File: config.mk
export PLATFORM = ihp-sg13g2
export DESIGN_NAME = genome_receiver
export DESIGN_NICKNAME = d
export VERILOG_FILES = /design/src/rtl/genome_link_pkg.sv /design/src/rtl/uart_rx_byte.sv /design/src/rtl/genome_receiver.sv
export SDC_FILE = /design/constraint.sdc
export NUM_CORES = 1
export LEC_CHECK = 0
export ABC_CLOCK_PERIOD_IN_PS = 4000
export BUFFER_PORTS_ARGS = -buffer_cell sg13g2_buf_4
export CORE_MARGIN = 20
export CORE_UTILIZATION = 55
export CTS_BUF_LIST = sg13g2_buf_2 sg13g2_buf_4 sg13g2_buf_8
export CTS_CLUSTER_DIAMETER = 50
export DETAILED_ROUTE_END_ITERATION = 8
export GPL_TIMING_DRIVEN = 0
export PLACE_DENSITY = 0.87
export SLEW_MARGIN = 20
export SYNTH_ARGS = -nofsm -noshare
export SYNTH_HDL_FRONTEND = slang
export SYNTH_SLANG_ARGS = --single-unit
File: constraint.sdc
create_clock -name clk -period 4 [get_ports clk]
set_input_delay 0.2 -clock clk [delete_from_list [all_inputs] [get_ports clk]]
set_output_delay 0.2 -clock clk [all_outputs]
set_load 0.05 [all_outputs]
File: src/rtl/genome_link_pkg.sv
// genome_link_pkg: constants and types shared by the genome link sender and receiver
package genome_link_pkg;
  localparam int BAUD_CLKS = 5208;
  localparam int GENOME_BYTES = 30;
  localparam int GENOME_BITS = 8 * GENOME_BYTES;
  typedef enum logic [1:0] {IDLE, START, DATA, STOP} rx_state_t;
endpackage

File: src/rtl/uart_rx_byte.sv
// uart_rx_byte: synchronised 8N1 byte receiver, MSB-first, with single-cycle result strobes
module uart_rx_byte
  import genome_link_pkg::*;
#(
  parameter int CLKS_PER_BIT = BAUD_CLKS
) (
  input  logic       clk,
  input  logic       rst_n,
  input  logic       urx,
  output logic       byte_valid,
  output logic       stop_err,
  output logic       start_ok,
  output logic       idle,
  output logic [7:0] byte_data
);
  localparam int CW = $clog2(CLKS_PER_BIT);
  logic s1_q, s2_q, prev_q, wait_q, wait_d;
  rx_state_t st_q, st_d;
  logic [CW-1:0] cnt_q, cnt_d;
  logic [2:0] bit_q, bit_d;
  logic [7:0] sh_q, sh_d;
  logic half, full;
  assign half = cnt_q == CW'(CLKS_PER_BIT/2 - 1);
  assign full = cnt_q == CW'(CLKS_PER_BIT - 1);
  assign idle = st_q == IDLE;
  assign byte_data = sh_q;
  always_comb begin
    st_d = st_q;
    cnt_d = cnt_q + 1'b1;
    bit_d = bit_q;
    sh_d = sh_q;
    wait_d = wait_q;
    byte_valid = 1'b0;
    stop_err = 1'b0;
    start_ok = 1'b0;
    case (st_q)
      IDLE: begin
        cnt_d = '0;
        if (prev_q && !s2_q) st_d = START;
      end
      START: if (half) begin
        cnt_d = '0;
        bit_d = '0;
        start_ok = !s2_q;
        st_d = s2_q ? IDLE : DATA;
      end
      DATA: if (full) begin
        cnt_d = '0;
        sh_d = {sh_q[6:0], s2_q};
        bit_d = bit_q + 1'b1;
        if (&bit_q) st_d = STOP;
      end
      STOP: if (wait_q) begin
        // after a bad stop bit, hold here until the line is released
        cnt_d = '0;
        if (s2_q) begin
          wait_d = 1'b0;
          st_d = IDLE;
        end
      end else if (full) begin
        cnt_d = '0;
        byte_valid = s2_q;
        stop_err = !s2_q;
        wait_d = !s2_q;
        st_d = s2_q ? IDLE : STOP;
      end
      default: st_d = IDLE;
    endcase
  end
  always_ff @(posedge clk or negedge rst_n) begin
    if (!rst_n) begin
      s1_q <= 1'b1;
      s2_q <= 1'b1;
      prev_q <= 1'b1;
      wait_q <= 1'b0;
      st_q <= IDLE;
      cnt_q <= '0;
      bit_q <= '0;
      sh_q <= '0;
    end else begin
      s1_q <= urx;
      s2_q <= s1_q;
      prev_q <= s2_q;
      wait_q <= wait_d;
      st_q <= st_d;
      cnt_q <= cnt_d;
      bit_q <= bit_d;
      sh_q <= sh_d;
    end
  end
endmodule

File: src/rtl/genome_receiver.sv
// genome_receiver: assembles NUM_BYTES serial bytes into one genome word with abort on error or timeout
module genome_receiver
  import genome_link_pkg::*;
#(
  parameter int CLKS_PER_BIT = BAUD_CLKS,
  parameter int NUM_BYTES = GENOME_BYTES,
  parameter int TIMEOUT_BITS = 20
) (
  input  logic                   clk,
  input  logic                   rst_n,
  input  logic                   urx,
  output logic [8*NUM_BYTES-1:0] out,
  output logic                   done,
  output logic                   frame_err,
  output logic                   busy
);
  localparam int DW = $clog2(CLKS_PER_BIT);
  localparam int TW = $clog2(TIMEOUT_BITS + 1);
  logic byte_valid, stop_err, start_ok, idle;
  logic [7:0] byte_data;
  logic [4:0] idx_q, idx_d;
  logic [8*NUM_BYTES-1:0] buf_q, buf_d, out_q, out_d;
  logic [DW-1:0] tdiv_q, tdiv_d;
  logic [TW-1:0] tcnt_q, tcnt_d;
  logic done_q, ferr_q, busy_q, busy_d;
  logic last, waiting, period, tmo, abort;
  uart_rx_byte #(.CLKS_PER_BIT(CLKS_PER_BIT)) u_rx (
    .clk(clk), .rst_n(rst_n), .urx(urx),
    .byte_valid(byte_valid), .stop_err(stop_err), .start_ok(start_ok),
    .idle(idle), .byte_data(byte_data)
  );
  assign last = byte_valid && idx_q == 5'(NUM_BYTES - 1);
  assign waiting = idle && |idx_q;
  assign period = tdiv_q == DW'(CLKS_PER_BIT - 1);
  assign tmo = waiting && period && tcnt_q == TW'(TIMEOUT_BITS - 1);
  assign abort = last || stop_err || tmo;
  always_comb begin
    buf_d = buf_q;
    if (byte_valid) buf_d[8*idx_q +: 8] = byte_data;
    if (stop_err) buf_d = '0;
  end
  // idle bit periods are only counted between bytes of a genome in progress
  assign tdiv_d = waiting ? (period ? '0 : tdiv_q + 1'b1) : '0;
  assign tcnt_d = waiting ? (period ? tcnt_q + 1'b1 : tcnt_q) : '0;
  assign idx_d = abort ? '0 : byte_valid ? idx_q + 1'b1 : idx_q;
  assign busy_d = abort ? 1'b0 : start_ok ? 1'b1 : busy_q;
  assign out_d = last ? buf_d : out_q;
  assign out = out_q;
  assign done = done_q;
  assign frame_err = ferr_q;
  assign busy = busy_q;
  always_ff @(posedge clk or negedge rst_n) begin
    if (!rst_n) begin
      idx_q <= '0;
      buf_q <= '0;
      out_q <= '0;
      tdiv_q <= '0;
      tcnt_q <= '0;
      done_q <= 1'b0;
      ferr_q <= 1'b0;
      busy_q <= 1'b0;
    end else begin
      idx_q <= idx_d;
      buf_q <= buf_d;
      out_q <= out_d;
      tdiv_q <= tdiv_d;
      tcnt_q <= tcnt_d;
      done_q <= last;
      ferr_q <= stop_err || tmo;
      busy_q <= busy_d;
    end
  end
endmodule

==> results.txt, run 1 <==
----------------------------------------------------
[Die]
  Die area ... 96000 um2
  Initial cell density of the core ... 0.562
  Core region area ... 71300 um2
  Io pins ... 246
  Die Y-Extent ... 310 um
  N_taps ... 0
  Row count ... 70
  Die width ... 310 um

[Synth]
  Share of the yosys chip area belonging to registers ... 0.646
  Post-synthesis sequential element count ... 528
  Leading area contributor after synthesis ... sg13g2_dfrbpq_1
  Post-synthesis instance area ... 40000 um2
  Synth Net Count ... 2036
  Number of distinct library cells after synthesis ... 34
  Leading post-synthesis cells by cell area ... sg13g2_dfrbpq_1 (65%), sg13g2_nand2_1 (4.8%), sg13g2_o21ai_1 (4.4%)
  Avg Synthesized Cell Area ... 19.7 um2
  Share of the synthesized area in the top cell type ... 0.646
  Cells after synthesis ... 2033
  Synth warn ... 1

[Outcome]
  Violated checks ... fanout limit
  Run status ... complete, but fails checks

[Drt]
  Number of search-and-repair iterations in the first detailed-routing pass ... 5
  Number of violations reported at the end of detailed-routing iteration 0 ... 1389
  Routed wirelength normalized by instance count ... 36.4 um
  Sum of routed wire length over all layers ... 95.3 mm
  Residual DRC count ... 0
  Routed vias ... 17700
  Remaining antenna violation count ... 0
  Vias per inst ... 6.75

[Worst setup path]
  Register-to-register setup slack ... 1.54 ns
  Data arrival, critical path ... 2.66 ns
  Critical Path End ... out[20]
  Worst Setup End Kind ... flip-flop
  CP Depth ... 11
  CP max stage cell ... sg13g2_nor4_2
  Buf+Inv Stages, Crit Path ... 5
  Type of the worst setup path ... reg -> reg
  Critical R2R Launch ... u_rx.cnt_q[7]
  Family with the most delay on the worst path ... simple AND/OR/NAND/NOR gates
  Required time of the critical path ... 4.20 ns
  Number of cells traversed by the worst register-to-register path ... 11
  Cell Chain, Critical Path ... or2_1 > buf_2 > nor4_2 > buf_8 > buf_1 > nand2_2 > nor4_2 > buf_8 > buf_1 > a21oi_1 > o21ai_1
  Reg-to-Reg End ... out[20]
  Slowest cell delay on critical path ... 0.44 ns
  Critical path fanouts, max ... 8
  Type of element launching the critical path ... flip-flop
  Launch point of the critical path ... u_rx.cnt_q[7]

[Power and ir drop]
  Power density over the cells ... 223 nW/um2
  Worst ir drop on vdd ... 4980 uV
  Total leakage power ... 1850 nW

[Clock tree]
  Number of buffers inserted during clock tree synthesis ... 95
  Clock sink count ... 528
  Root Buffer ... sg13g2_buf_8
  H-tree levels ... 4
  Worst-path clk slew ... 0.03 ns
  Maximum root-to-sink buffer count ... 3
  Clock tree from TritonCTS ... done
  Worst-Skew Late Latency ... 0.35 ns

[Timing]
  Highest Clock Rate ... 0.407 GHz
  Unrepaired setup endpoints after global routing ... no
  Final worst path period share ... 0.614
  Setup violation total in the final timing report ... 0
  Skew final ... 0.0121 ns
  Hold violation count in the final report ... 0
  Number of max-fanout violations in the final report ... 1
  Final Critical Period ... 2.46 ns
  Slew of the pin with the lowest slew margin ... 0.755 ns
  Total negative setup slack ... 0 ns
  Final Max Tran Viols ... 0
  Slew headroom ... 0.699

[Flow run]
  Max-cap violations ... 0

[Place]
  Sum of net half-perimeters after detailed placement ... 72.8 mm
  RePlAce Congestion ... 0.557
  Post-Place Cell Area ... 45100 um2
  Input/output buffers ... 245

[Global route]
  Overall fraction of global-route tracks in use ... 0.126
  First-pass GRT wire length ... 141 mm
  Via count of the first global-routing pass ... 17700
  Global route overflow ... 0
  Antenna violations before repair ... 0
  Largest net degree at the start of global routing ... 17

[Final layout]
  Total non-filler cell area in the finished layout ... 47700 um2
  N_diodes ... 0
  Share of layout cells above drive strength 1 ... 0.178
  Final core utilization ... 0.670
  Layout overhead on the synthesized area ... 19.2%
  Number of nets in the layout ... 2584
  Fillers ... 3050

[Worst hold path]
  Hold Crit Class ... reg -> reg

----------------------------------------------------
-- routing by layer --
metal / wire (um) / part of all wire / GRT usage
Metal5: 279 / 0.0029 / 0
Metal3: 41400 / 0.43 / 0.197
Metal4: 5890 / 0.062 / 0.0107
Metal2: 47700 / 0.50 / 0.310
-- synthesized netlist by cell type (all sizes together) --
cell,instances
dfrbpq,528
nand2,269
nor2,234
o21ai,194
buf,179
a21oi,119
a22oi,95
nor2b,94
mux2,93
and2,72
nor4,23
inv,18
nand3,17
xor2,17
nand4,16
nand2b,14
xnor2,14
and4,9
nor3,9
or4,5
nand3b,4
or2,4
and3,3
or3,2
a21o,1
-- where the power goes --
group | internal, mW | switching (mW)
Sequential | 7.17 | 0.0162
Clock | 1.89 | 1.44
Combinational | 0.0399 | 0.101
Total | 9.10 | 1.56
-- what timing repair did --
| action | CTS | global route |
|---|---|---|
| setup buffers | 0 | 0 |
| gates resized for setup | 0 | 0 |
| hold endpoints to repair | 1 | 0 |
| hold buffers | 1 | 0 |
-- registers in the layout (all words and copies together) (netlist names) --
register,flops
out,240
buf_q,232
tdiv_q,13
u_rx.cnt_q,13
u_rx.byte_data,8
idx_q,5
tcnt_q,5
u_rx.bit_q,3
u_rx.st_q,2
busy,1
done,1
frame_err,1
u_rx.prev_q,1
u_rx.s1_q,1
u_rx.s2_q,1
u_rx.wait_q,1
-- kinds of logic after synthesis --
kind of cell              Yosys count  share of synthesized area
AOI/OAI and AO/OA                 409                     0.0972
xor gates and xnor gates           31                     0.0112
and+or+nand+nor                   775                      0.163
buffers and inverters             197                     0.0407
DFF                               528                      0.646
muxes                              93                     0.0421
-- worst register-to-register path, delay by kind of cell, from the launching register on --
family	cells	stage delay, ns
buffers and inverters	5	0.85
AOI/OAI and AO/OA	2	0.31
and+or+nand+nor	4	0.95
DFF	1	0.21
-- worst min-delay path by stage --
stage / from / to / slack (ns) / depth (start not counted)
global placement: u_rx.s1_q / u_rx.s2_q / 0.19 / 0
floorplan: u_rx.s1_q / u_rx.s2_q / 0.18 / 0
detailed placement: u_rx.s1_q / u_rx.s2_q / 0.19 / 0
CTS: u_rx.s1_q / u_rx.s2_q / 0.20 / 0
global route: u_rx.s1_q / u_rx.s2_q / 0.20 / 0
finish: u_rx.s1_q / u_rx.s2_q / 0.19 / 0
-- metrics by stage --
step           instances  power [mW]  setup WS (ns)  hold slack, ns
3_5_place_dp        2483        7.39           1.61           0.186
2_1_floorplan       2033        7.29           2.45           0.184
6_report            2616        10.7           1.54           0.193
5_1_grt             2616        10.8           1.40           0.199
4_1_cts             2616        10.6           1.60           0.195
3_3_place_gp        2278        7.41          0.391           0.189
-- area by class of cell --
class / instances / area (um2) / area share
multi-input combinational: 1308 / 12600 / 0.263
inverter: 18 / 99.8 / 0.00209
timing repair buffer: 451 / 5060 / 0.106
buffer: 179 / 1530 / 0.0321
clock inverter: 32 / 272 / 0.00570
clock buffer: 100 / 2360 / 0.0494
sequential: 528 / 25900 / 0.542
-- cells in the final DEF (no fill, tap or decap), drive strengths merged, types with 14 or more instances in the layout --
cell type  count
nor4          23
and2          72
a21oi        119
nand2        269
nand2b        14
mux2          93
nand3         17
inv           50
nand4         16
xor2          17
nor2b         94
o21ai        194
dfrbpq       528
xnor2         14
a22oi         95
nor2         234
buf          729
No activity file was read; power rests on OpenSTA's default activity.
==> inputs of run 2 (changes only) <==
--- a/config.mk
+++ b/config.mk
@@ -5,10 +5,11 @@
 export SDC_FILE = /design/constraint.sdc
 export NUM_CORES = 1
 export LEC_CHECK = 0
-export ABC_CLOCK_PERIOD_IN_PS = 4000
+export ABC_AREA = 1
+export ABC_CLOCK_PERIOD_IN_PS = 2100
 export BUFFER_PORTS_ARGS = -buffer_cell sg13g2_buf_4
 export CORE_MARGIN = 20
-export CORE_UTILIZATION = 55
+export CORE_UTILIZATION = 54
 export CTS_BUF_LIST = sg13g2_buf_2 sg13g2_buf_4 sg13g2_buf_8
 export CTS_CLUSTER_DIAMETER = 50
 export DETAILED_ROUTE_END_ITERATION = 8
==> constraint.sdc (replaced) <==
create_clock -name clk -period 2.1 [get_ports clk]
set_input_delay 0.105 -clock clk [delete_from_list [all_inputs] [get_ports clk]]
set_output_delay 0.105 -clock clk [all_outputs]
set_load 0.05 [all_outputs]
==> run 2 against run 1 <==
Net effect:
- the flow still finishes with violations (fanout limit)
- sequential power is 91% higher
- routed wire length is 17% higher
- die area is 14% higher
- utilization is 1.8 points lower
- critical path type unchanged
- critical endpoint is now out[111]
==> results.txt, run 2 <==
----------------------------------------------------
[Worst setup path]
  Launch point of the critical path ... u_rx.st_q[0]
  Slowest cell delay on critical path ... 0.20 ns (-0.24 ns)
  Reg-to-Reg End ... out[111]
  Number of cells traversed by the worst register-to-register path ... 19 (+8)
  CP Depth ... 19 (+8)
  Cell with the most instances on the worst path ... sg13g2_buf_8
  Family with the most delay on the worst path ... buffers and inverters
  Type of element launching the critical path ... flip-flop
  Data arrival, critical path ... 2.26 ns (-0.40 ns)
  Required time of the critical path ... 2.34 ns (-1.86 ns)
  Cell Chain, Critical Path ... buf_8 > nand2_2 > inv_2 > nand3_1 > buf_4 > nor3_2 > buf_8 > buf_4 > nand2_2 > buf_8 > inv_8 > buf_16 > buf_4 > buf_8 > buf_2 > nand2_1 > a21oi_2 > nand2_2 > nand2_1
  Worst Setup End Kind ... flip-flop
  Critical path fanouts, max ... 8 (unchanged)
  CP max stage cell ... sg13g2_dfrbpq_1
  Critical Path End ... out[111]
  Type of the worst setup path ... reg -> reg
  Buf+Inv Stages, Crit Path ... 11 (+6)
  Critical R2R Launch ... u_rx.st_q[0]
  Register-to-register setup slack ... 0.07 ns (-1.47 ns)

[Drt]
  Number of search-and-repair iterations in the first detailed-routing pass ... 5 (unchanged)
  Routed vias ... 21100 (+20%)
  Remaining antenna violation count ... 0 (unchanged)
  Vias per inst ... 6.30 (-6.7%)
  Number of violations reported at the end of detailed-routing iteration 0 ... 1713 (+23%)
  Residual DRC count ... 0 (unchanged)
  Sum of routed wire length over all layers ... 112 mm (+17%)
  Routed wirelength normalized by instance count ... 33.3 um (-8.7%)

[Power and ir drop]
  Worst ir drop on vdd ... 15600 uV (+210%)
  Total leakage power ... 2270 nW (+23%)
  Power density over the cells ... 398 nW/um2 (+78%)
  Final Total Pwr ... 21.6 mW (+100%)

[Clock tree]
  Clock tree from TritonCTS ... done
  Maximum root-to-sink buffer count ... 3 (unchanged)
  Clock sink count ... 531 (+0.57%)
  Worst-path clk slew ... 0.03 ns (about the same)
  Number of buffers inserted during clock tree synthesis ... 99 (+4.2%)
  Root Buffer ... sg13g2_buf_8
  H-tree levels ... 4 (unchanged)
  Worst-Skew Late Latency ... 0.37 ns (+0.02 ns)

[Die]
  Die Y-Extent ... 331 um (+6.7%)
  Io pins ... 246 (unchanged)
  Die area ... 109000 um2 (+14%)
  Initial cell density of the core ... 0.547 (-0.0150)
  Row count ... 76 (+8.6%)
  Die width ... 331 um (+6.7%)
  N_taps ... 0 (unchanged)
  Core region area ... 83400 um2 (+17%)

[Global route]
  Largest net degree at the start of global routing ... 17 (unchanged)
  Overall fraction of global-route tracks in use ... 0.130 (+0.00399)
  Via count of the first global-routing pass ... 21000 (+19%)
  Antenna violations before repair ... 0 (unchanged)
  First-pass GRT wire length ... 162 mm (+15%)
  Global route overflow ... 0 (unchanged)

[Place]
  RePlAce Congestion ... 0.533 (-4.2%)
  Input/output buffers ... 245 (unchanged)
  Dpl ws ... -0.545 ns (-2.15 ns)
  Sum of net half-perimeters after detailed placement ... 87.9 mm (+21%)

[Synth]
  Post-synthesis sequential element count ... 531 (+0.57%)
  Post-synthesis instance area ... 45600 um2 (+14%)
  Share of the synthesized area in the top cell type ... 0.570 (-0.0760)
  Synth Net Count ... 2725 (+34%)
  Cells after synthesis ... 2722 (+34%)
  Leading post-synthesis cells by cell area ... sg13g2_dfrbpq_1 (57%), sg13g2_nand2_1 (11%), sg13g2_nand2_2 (4.6%)
  Number of distinct library cells after synthesis ... 32 (-5.9%)
  Share of the yosys chip area belonging to registers ... 0.570 (-0.0760)
  Avg Synthesized Cell Area ... 16.8 um2 (-15%)
  Leading area contributor after synthesis ... sg13g2_dfrbpq_1
  Synth warn ... 1 (unchanged)
  Most frequent cell after synthesis ... sg13g2_nand2_1
  Most used flip-flop cell after synthesis ... sg13g2_dfrbpq_1
  Synth top cells by count ... sg13g2_nand2_1 (661), sg13g2_dfrbpq_1 (531), sg13g2_inv_1 (270), sg13g2_nor2_1 (217), sg13g2_nand2_2 (192)

[Final layout]
  Layout overhead on the synthesized area ... 19.3% (about the same)
  Number of nets in the layout ... 3310 (+28%)
  Leading cell type in the layout, fill and taps excluded ... sg13g2_nand2_1
  N_diodes ... 0 (unchanged)
  Max FFs per register ... 240 (unchanged)
  Most used cells in the layout excluding fill and tap cells ... sg13g2_nand2_1 (658), sg13g2_dfrbpq_1 (531), sg13g2_buf_4 (308), sg13g2_inv_1 (275), sg13g2_nor2_1 (215)
  Final core utilization ... 0.652 (-0.0176)
  Share of layout cells above drive strength 1 ... 0.295 (+0.117)

[Timing]
  Final Critical Period ... 2.03 ns (-0.428 ns)
  Slew of the pin with the lowest slew margin ... 0.369 ns (-0.386 ns)
  Fin worst setup slack ... 0.0723 ns (-1.47 ns)
  Hold violation count in the final report ... 0 (unchanged)
  Slew headroom ... 0.853 (+0.154)
  Final worst path period share ... 0.966 (+0.352)
  Highest Clock Rate ... 0.493 GHz (+21%)
  Total negative setup slack ... 0 ns (unchanged)
  Setup violation total in the final timing report ... 0 (unchanged)
  Number of max-fanout violations in the final report ... 1 (unchanged)
  Final Max Tran Viols ... 0 (unchanged)
  Worst hold slack ... 0.195 ns (+0.00118 ns)
  Skew final ... 0.0240 ns (+0.0119 ns)

[Outcome]
  Violated checks ... fanout limit
  Run status ... complete, but fails checks

[Flow run]
  Max-cap violations ... 0 (unchanged)

[Worst hold path]
  Hold Crit Class ... reg -> reg

----------------------------------------------------
-- run 2: layout make-up --
| cell class | count | area [um2] |
|---|---|---|
| fillers | 3733 | 29000 |
| repair buffers | 484 | 5520 |
| inverters | 296 | 1770 |
| flip-flops and latches | 531 | 26000 |
| clock buffers | 127 | 3000 |
| plain buffers | 186 | 2730 |
| clock inverters | 24 | 216 |
| multi-input cells | 1709 | 15200 |
-- run 2: worst min-delay path by stage --
| stage | from | endpoint | depth (start not counted) |
|---|---|---|---|
| global placement | u_rx.s1_q | u_rx.s2_q | 0 |
| global route | urx | u_rx.s1_q | 3 |
| finish | u_rx.s1_q | u_rx.s2_q | 0 |
| CTS | urx | u_rx.s1_q | 3 |
| floorplan | urx | u_rx.s1_q | 1 |
| detailed placement | u_rx.s1_q | u_rx.s2_q | 0 |
-- run 2: report_power, final --
part / switching [mW] / total [mW] / internal, mW
Clock: 2.97 / 7.48 / 4.51
Sequential: 0.0178 / 13.7 / 13.7
Combinational: 0.297 / 0.417 / 0.119
-- run 2: what timing repair did --
| item | 4_1_cts | 5_1_grt |
|---|---|---|
| setup buffers | 0 | 6 |
| pin swaps | 0 | 1 |
| hold buffers | 1 | 0 |
| resized for setup | 45 | 40 |
| endpoints found under the hold margin | 1 | 0 |
| setup endpoints to repair | 335 | 229 |
-- run 2: per-layer routing --
| layer | vias to the layer above | global-route usage | wire length [um] |
|---|---|---|---|
| Metal4 | 19 | 0.0123 | 8250 |
| Metal1 | 10100 | - | - |
| Metal2 | 10100 | 0.318 | 54600 |
| Metal5 | - | 0 | 156 |
| Metal3 | 931 | 0.203 | 48600 |
-- run 2: through the flow --
step / std cells / cell area [um2]
2_1_floorplan: 2722 / 45600
3_3_place_gp: 2967 / 49200
3_5_place_dp: 3199 / 50900
4_1_cts: 3351 / 54200
5_1_grt: 3357 / 54400
6_report: 3357 / 54400
-- run 2: kinds of logic after synthesis --
kind of cell	synth area share
buffers and inverters	0.0984
XOR/XNOR	0.00159
AND/OR/NAND/NOR	0.255
AO/OA/AOI/OAI	0.0753
flip-flops	0.570
-- run 2: worst register-to-register path, stage delays in order, from the launching register on --
cell	delay (ns)
sg13g2_dfrbpq_1	0.20
sg13g2_buf_8	0.09
sg13g2_nand2_2	0.07
sg13g2_inv_2	0.03
sg13g2_nand3_1	0.08
sg13g2_buf_4	0.11
sg13g2_nor3_2	0.12
sg13g2_buf_8	0.10
sg13g2_buf_4	0.11
sg13g2_nand2_2	0.06
sg13g2_buf_8	0.11
sg13g2_inv_8	0.04
sg13g2_buf_16	0.07
sg13g2_buf_4	0.15
sg13g2_buf_8	0.11
sg13g2_buf_2	0.12
sg13g2_nand2_1	0.08
sg13g2_a21oi_2	0.13
sg13g2_nand2_2	0.07
sg13g2_nand2_1	0.05
==> inputs of run 3 (changes only) <==
--- a/config.mk
+++ b/config.mk
@@ -6,15 +6,15 @@
 export NUM_CORES = 1
 export LEC_CHECK = 0
 export ABC_AREA = 1
-export ABC_CLOCK_PERIOD_IN_PS = 2100
+export ABC_CLOCK_PERIOD_IN_PS = 2400
 export BUFFER_PORTS_ARGS = -buffer_cell sg13g2_buf_4
 export CORE_MARGIN = 20
-export CORE_UTILIZATION = 54
+export CORE_UTILIZATION = 55
 export CTS_BUF_LIST = sg13g2_buf_2 sg13g2_buf_4 sg13g2_buf_8
 export CTS_CLUSTER_DIAMETER = 50
 export DETAILED_ROUTE_END_ITERATION = 8
 export GPL_TIMING_DRIVEN = 0
-export PLACE_DENSITY = 0.87
+export PLACE_DENSITY = 0.85
 export SLEW_MARGIN = 20
 export SYNTH_ARGS = -nofsm -noshare
 export SYNTH_HDL_FRONTEND = slang
==> constraint.sdc (replaced) <==
create_clock -name clk -period 2.4 [get_ports clk]
set_input_delay 0.12 -clock clk [delete_from_list [all_inputs] [get_ports clk]]
set_output_delay 0.12 -clock clk [all_outputs]
set_load 0.05 [all_outputs]
==> run 3 against run 2 <==
Net effect:
- the flow still finishes with violations (fanout limit)
- largest cell class unchanged
- register-to-register slack improved by 0.07 ns
- final cell count rose by 0.24%
- first-iteration DRC count fell by 14%
- clock skew fell by 0.011 ns
==> results.txt, run 3 (same netlist as run 2, synthesis figures left out) <==
----------------------------------------------------
[Timing]
  Final Critical Period ... 2.25 ns (+0.225 ns)
  Highest Clock Rate ... 0.444 GHz (-10%)
  Slew of the pin with the lowest slew margin ... 0.436 ns (+0.0673 ns)
  Number of max-fanout violations in the final report ... 1 (unchanged)
  Final worst path period share ... 0.939 (-0.0268)
  Setup violation total in the final timing report ... 0 (unchanged)
  Worst hold slack ... 0.199 ns (+0.00480 ns)
  Final Max Tran Viols ... 0 (unchanged)
  Skew final ... 0.0130 ns (-0.0110 ns)
  Total negative setup slack ... 0 ns (unchanged)
  Fin worst setup slack ... 0.147 ns (+0.0747 ns)
  Unrepaired setup endpoints after global routing ... no
  Slew headroom ... 0.826 (-0.0268)
  Hold violation count in the final report ... 0 (unchanged)

[Drt]
  Routed wirelength normalized by instance count ... 32.6 um (-2.0%)
  Sum of routed wire length over all layers ... 110 mm (-1.7%)
  Residual DRC count ... 0 (unchanged)
  Number of search-and-repair iterations in the first detailed-routing pass ... 7 (+2)
  Remaining antenna violation count ... 0 (unchanged)
  Number of violations reported at the end of detailed-routing iteration 0 ... 1481 (-14%)
  Routed vias ... 21000 (-0.53%)
  Vias per inst ... 6.25 (-0.77%)

[Power and ir drop]
  Power density over the cells ... 345 nW/um2 (-13%)
  Internal power component ... 15.8 mW (-14%)
  Relative contribution of the clock network to total power ... 0.337 (-0.009)
  Switching Fraction ... 0.154 (+0.00172)
  Total net switching power ... 2.87 mW (-13%)
  Combinational Power Share ... 0.020 (about the same)
  Proportion of power drawn by flip-flops and latches ... 0.643 (+0.008)
  Worst ir drop on vdd ... 8240 uV (-47%)
  Total leakage power ... 2150 nW (-5.4%)

[Final layout]
  Final cell count without fillers ... 3365 (+0.24%)
  Share of layout cells above drive strength 1 ... 0.282 (-0.0132)
  Layout overhead on the synthesized area ... 18.5%
  Leading cell type in the layout, fill and taps excluded ... sg13g2_nand2_1
  Max FFs per register ... 240 (unchanged)
  N_diodes ... 0 (unchanged)
  Number of nets in the layout ... 3309 (-0.030%)
  Final core utilization ... 0.664 (+0.0114)
  Most used cells in the layout excluding fill and tap cells ... sg13g2_nand2_1 (661), sg13g2_dfrbpq_1 (531), sg13g2_buf_4 (295), sg13g2_inv_1 (283), sg13g2_buf_1 (236)

[Worst setup path]
  Slowest cell delay on critical path ... 0.34 ns (+0.14 ns)
  Worst Setup End Kind ... flip-flop
  Register-to-register setup slack ... 0.15 ns (+0.07 ns)
  Critical R2R Launch ... idx_q[3]
  Type of the worst setup path ... reg -> reg
  Number of cells traversed by the worst register-to-register path ... 14 (-5)
  Type of element launching the critical path ... flip-flop
  Reg-to-Reg End ... out[225]
  Critical path fanouts, max ... 8 (unchanged)
  Data arrival, critical path ... 2.49 ns (+0.23 ns)
  Cell with the most instances on the worst path ... sg13g2_buf_1
  Family with the most delay on the worst path ... buffers and inverters
  Cell Chain, Critical Path ... buf_2 > inv_4 > buf_1 > nand3_1 > buf_8 > inv_2 > nor2_2 > inv_2 > buf_1 > buf_4 > buf_1 > nand2_1 > nand3_1 > nand2_1
  CP max stage cell ... sg13g2_buf_1
  Buf+Inv Stages, Crit Path ... 9 (-2)
  Required time of the critical path ... 2.64 ns (+0.30 ns)

[Clock tree]
  H-tree levels ... 4 (unchanged)
  Clock tree from TritonCTS ... done
  Number of buffers inserted by post-CTS setup repair ... 0 (unchanged)
  Maximum root-to-sink buffer count ... 3 (unchanged)
  Number of buffers inserted during clock tree synthesis ... 99 (unchanged)
  Clock sink count ... 531 (unchanged)
  Worst-Skew Late Latency ... 0.36 ns (about the same)
  Root Buffer ... sg13g2_buf_8
  Worst-path clk slew ... 0.03 ns (about the same)

[Global route]
  First-pass GRT wire length ... 163 mm (+0.35%)
  Via count of the first global-routing pass ... 20900 (-0.11%)
  Overall fraction of global-route tracks in use ... 0.132 (+0.00166)
  Antenna violations before repair ... 0 (unchanged)
  Global route overflow ... 0 (unchanged)
  Largest net degree at the start of global routing ... 17 (unchanged)

[Outcome]
  Violated checks ... fanout limit
  Run status ... complete, but fails checks

[Place]
  Sum of net half-perimeters after detailed placement ... 87.1 mm (-0.94%)
  Placed cell count ... 3204 (+0.16%)
  Dpl ws ... -0.245 ns (+0.300 ns)
  RePlAce Congestion ... 0.546 (+2.3%)
  Input/output buffers ... 245 (unchanged)

[Die]
  Row count ... 75 (-1.3%)
  N_taps ... 0 (unchanged)
  Io pins ... 246 (unchanged)
  Die Y-Extent ... 328 um (-0.80%)
  Die area ... 108000 um2 (-1.6%)
  Core region area ... 81500 um2 (-2.3%)
  Die width ... 328 um (-0.80%)
  Initial cell density of the core ... 0.560 (+0.0128)

[Worst hold path]
  Hold Crit Class ... reg -> reg
  End point of the worst hold path ... u_rx.s2_q
  HP Start ... u_rx.s1_q
  Hold Path Depth ... 0 (unchanged)

[Flow run]
  Max-cap violations ... 0 (unchanged)

----------------------------------------------------
[run 3: cell count changes in the layout (fill, tap and decap cells not counted), moves of 4 or more]
cell | previous run | this run
sg13g2_buf_8 | 176 | 164
sg13g2_buf_1 | 203 | 236
sg13g2_nor3_2 | 17 | 13
sg13g2_inv_4 | 17 | 21
sg13g2_nor3_1 | 88 | 92
sg13g2_buf_4 | 308 | 295
sg13g2_inv_2 | 19 | 26
sg13g2_buf_2 | 105 | 87
sg13g2_inv_1 | 275 | 283
[run 3: per-stage QoR]
step	cell area, um2	power [mW]
after floorplan	45600	12.3
after global placement	49200	12.5
after detailed placement	50900	12.5
after CTS	54100	18.6
after global routing	54100	19.0
final	54100	18.7
[run 3: layout make-up]
cell class,count,area [um2]
Sequential cell,531,26000
Multi-Input combinational cell,1709,15100
Buffer,186,2720
Timing Repair Buffer,483,5350
Fill cell,3683,27400
Clock buffer,118,2780
Inverter,296,1770
Clock inverter,42,336
[run 3: how the worst max path moves through the flow]
| stage | slack [ns] | cells after the start | endpoint | start |
|---|---|---|---|---|
| after floorplan | 1.00 | 17 | out[140] | u_rx.st_q[0] |
| after global placement | -1.33 | 1 | out[17] | rst_n |
| after detailed placement | -0.25 | 20 | out[175] | u_rx.st_q[1] |
| after CTS | 0.007 | 20 | out[143] | u_rx.st_q[0] |
| after global routing | 0.03 | 19 | out[93] | u_rx.st_q[0] |
| final | 0.15 | 14 | out[225] | idx_q[3] |
[run 3: worst reg2reg max path, stage delays in order, from the launching register on]
cell             delay [ns]
sg13g2_dfrbpq_1        0.18
sg13g2_buf_2           0.09
sg13g2_inv_4           0.03
sg13g2_buf_1           0.22
sg13g2_nand3_1         0.19
sg13g2_buf_8           0.13
sg13g2_inv_2           0.06
sg13g2_nor2_2          0.07
sg13g2_inv_2           0.07
sg13g2_buf_1           0.34
sg13g2_buf_4           0.22
sg13g2_buf_1           0.22
sg13g2_nand2_1         0.12
sg13g2_nand3_1         0.11
sg13g2_nand2_1         0.06
[run 3: layer usage]
layer	share of wire	global-route usage	wire, um
Metal5	0.0020	0.000604	222
Metal4	0.063	0.00484	6870
Metal3	0.43	0.203	47500
Metal2	0.50	0.333	55000
[run 3: power groups by stage]
stage	clock network, mW	registers (mW)	logic (mW)
after floorplan	0	12.1	0.157
after global placement	0	12.2	0.291
after detailed placement	0	12.1	0.351
after CTS	6.24	12.0	0.358
after global routing	6.59	12.0	0.394
final	6.30	12.0	0.368
[run 3: repair_timing]
action / CTS / global route
hold buffers: 1 / 0
endpoints found under the hold margin: 1 / 0
cloned: 0 / 0
resized for setup: 9 / 14
setup endpoints to repair: 158 / 179
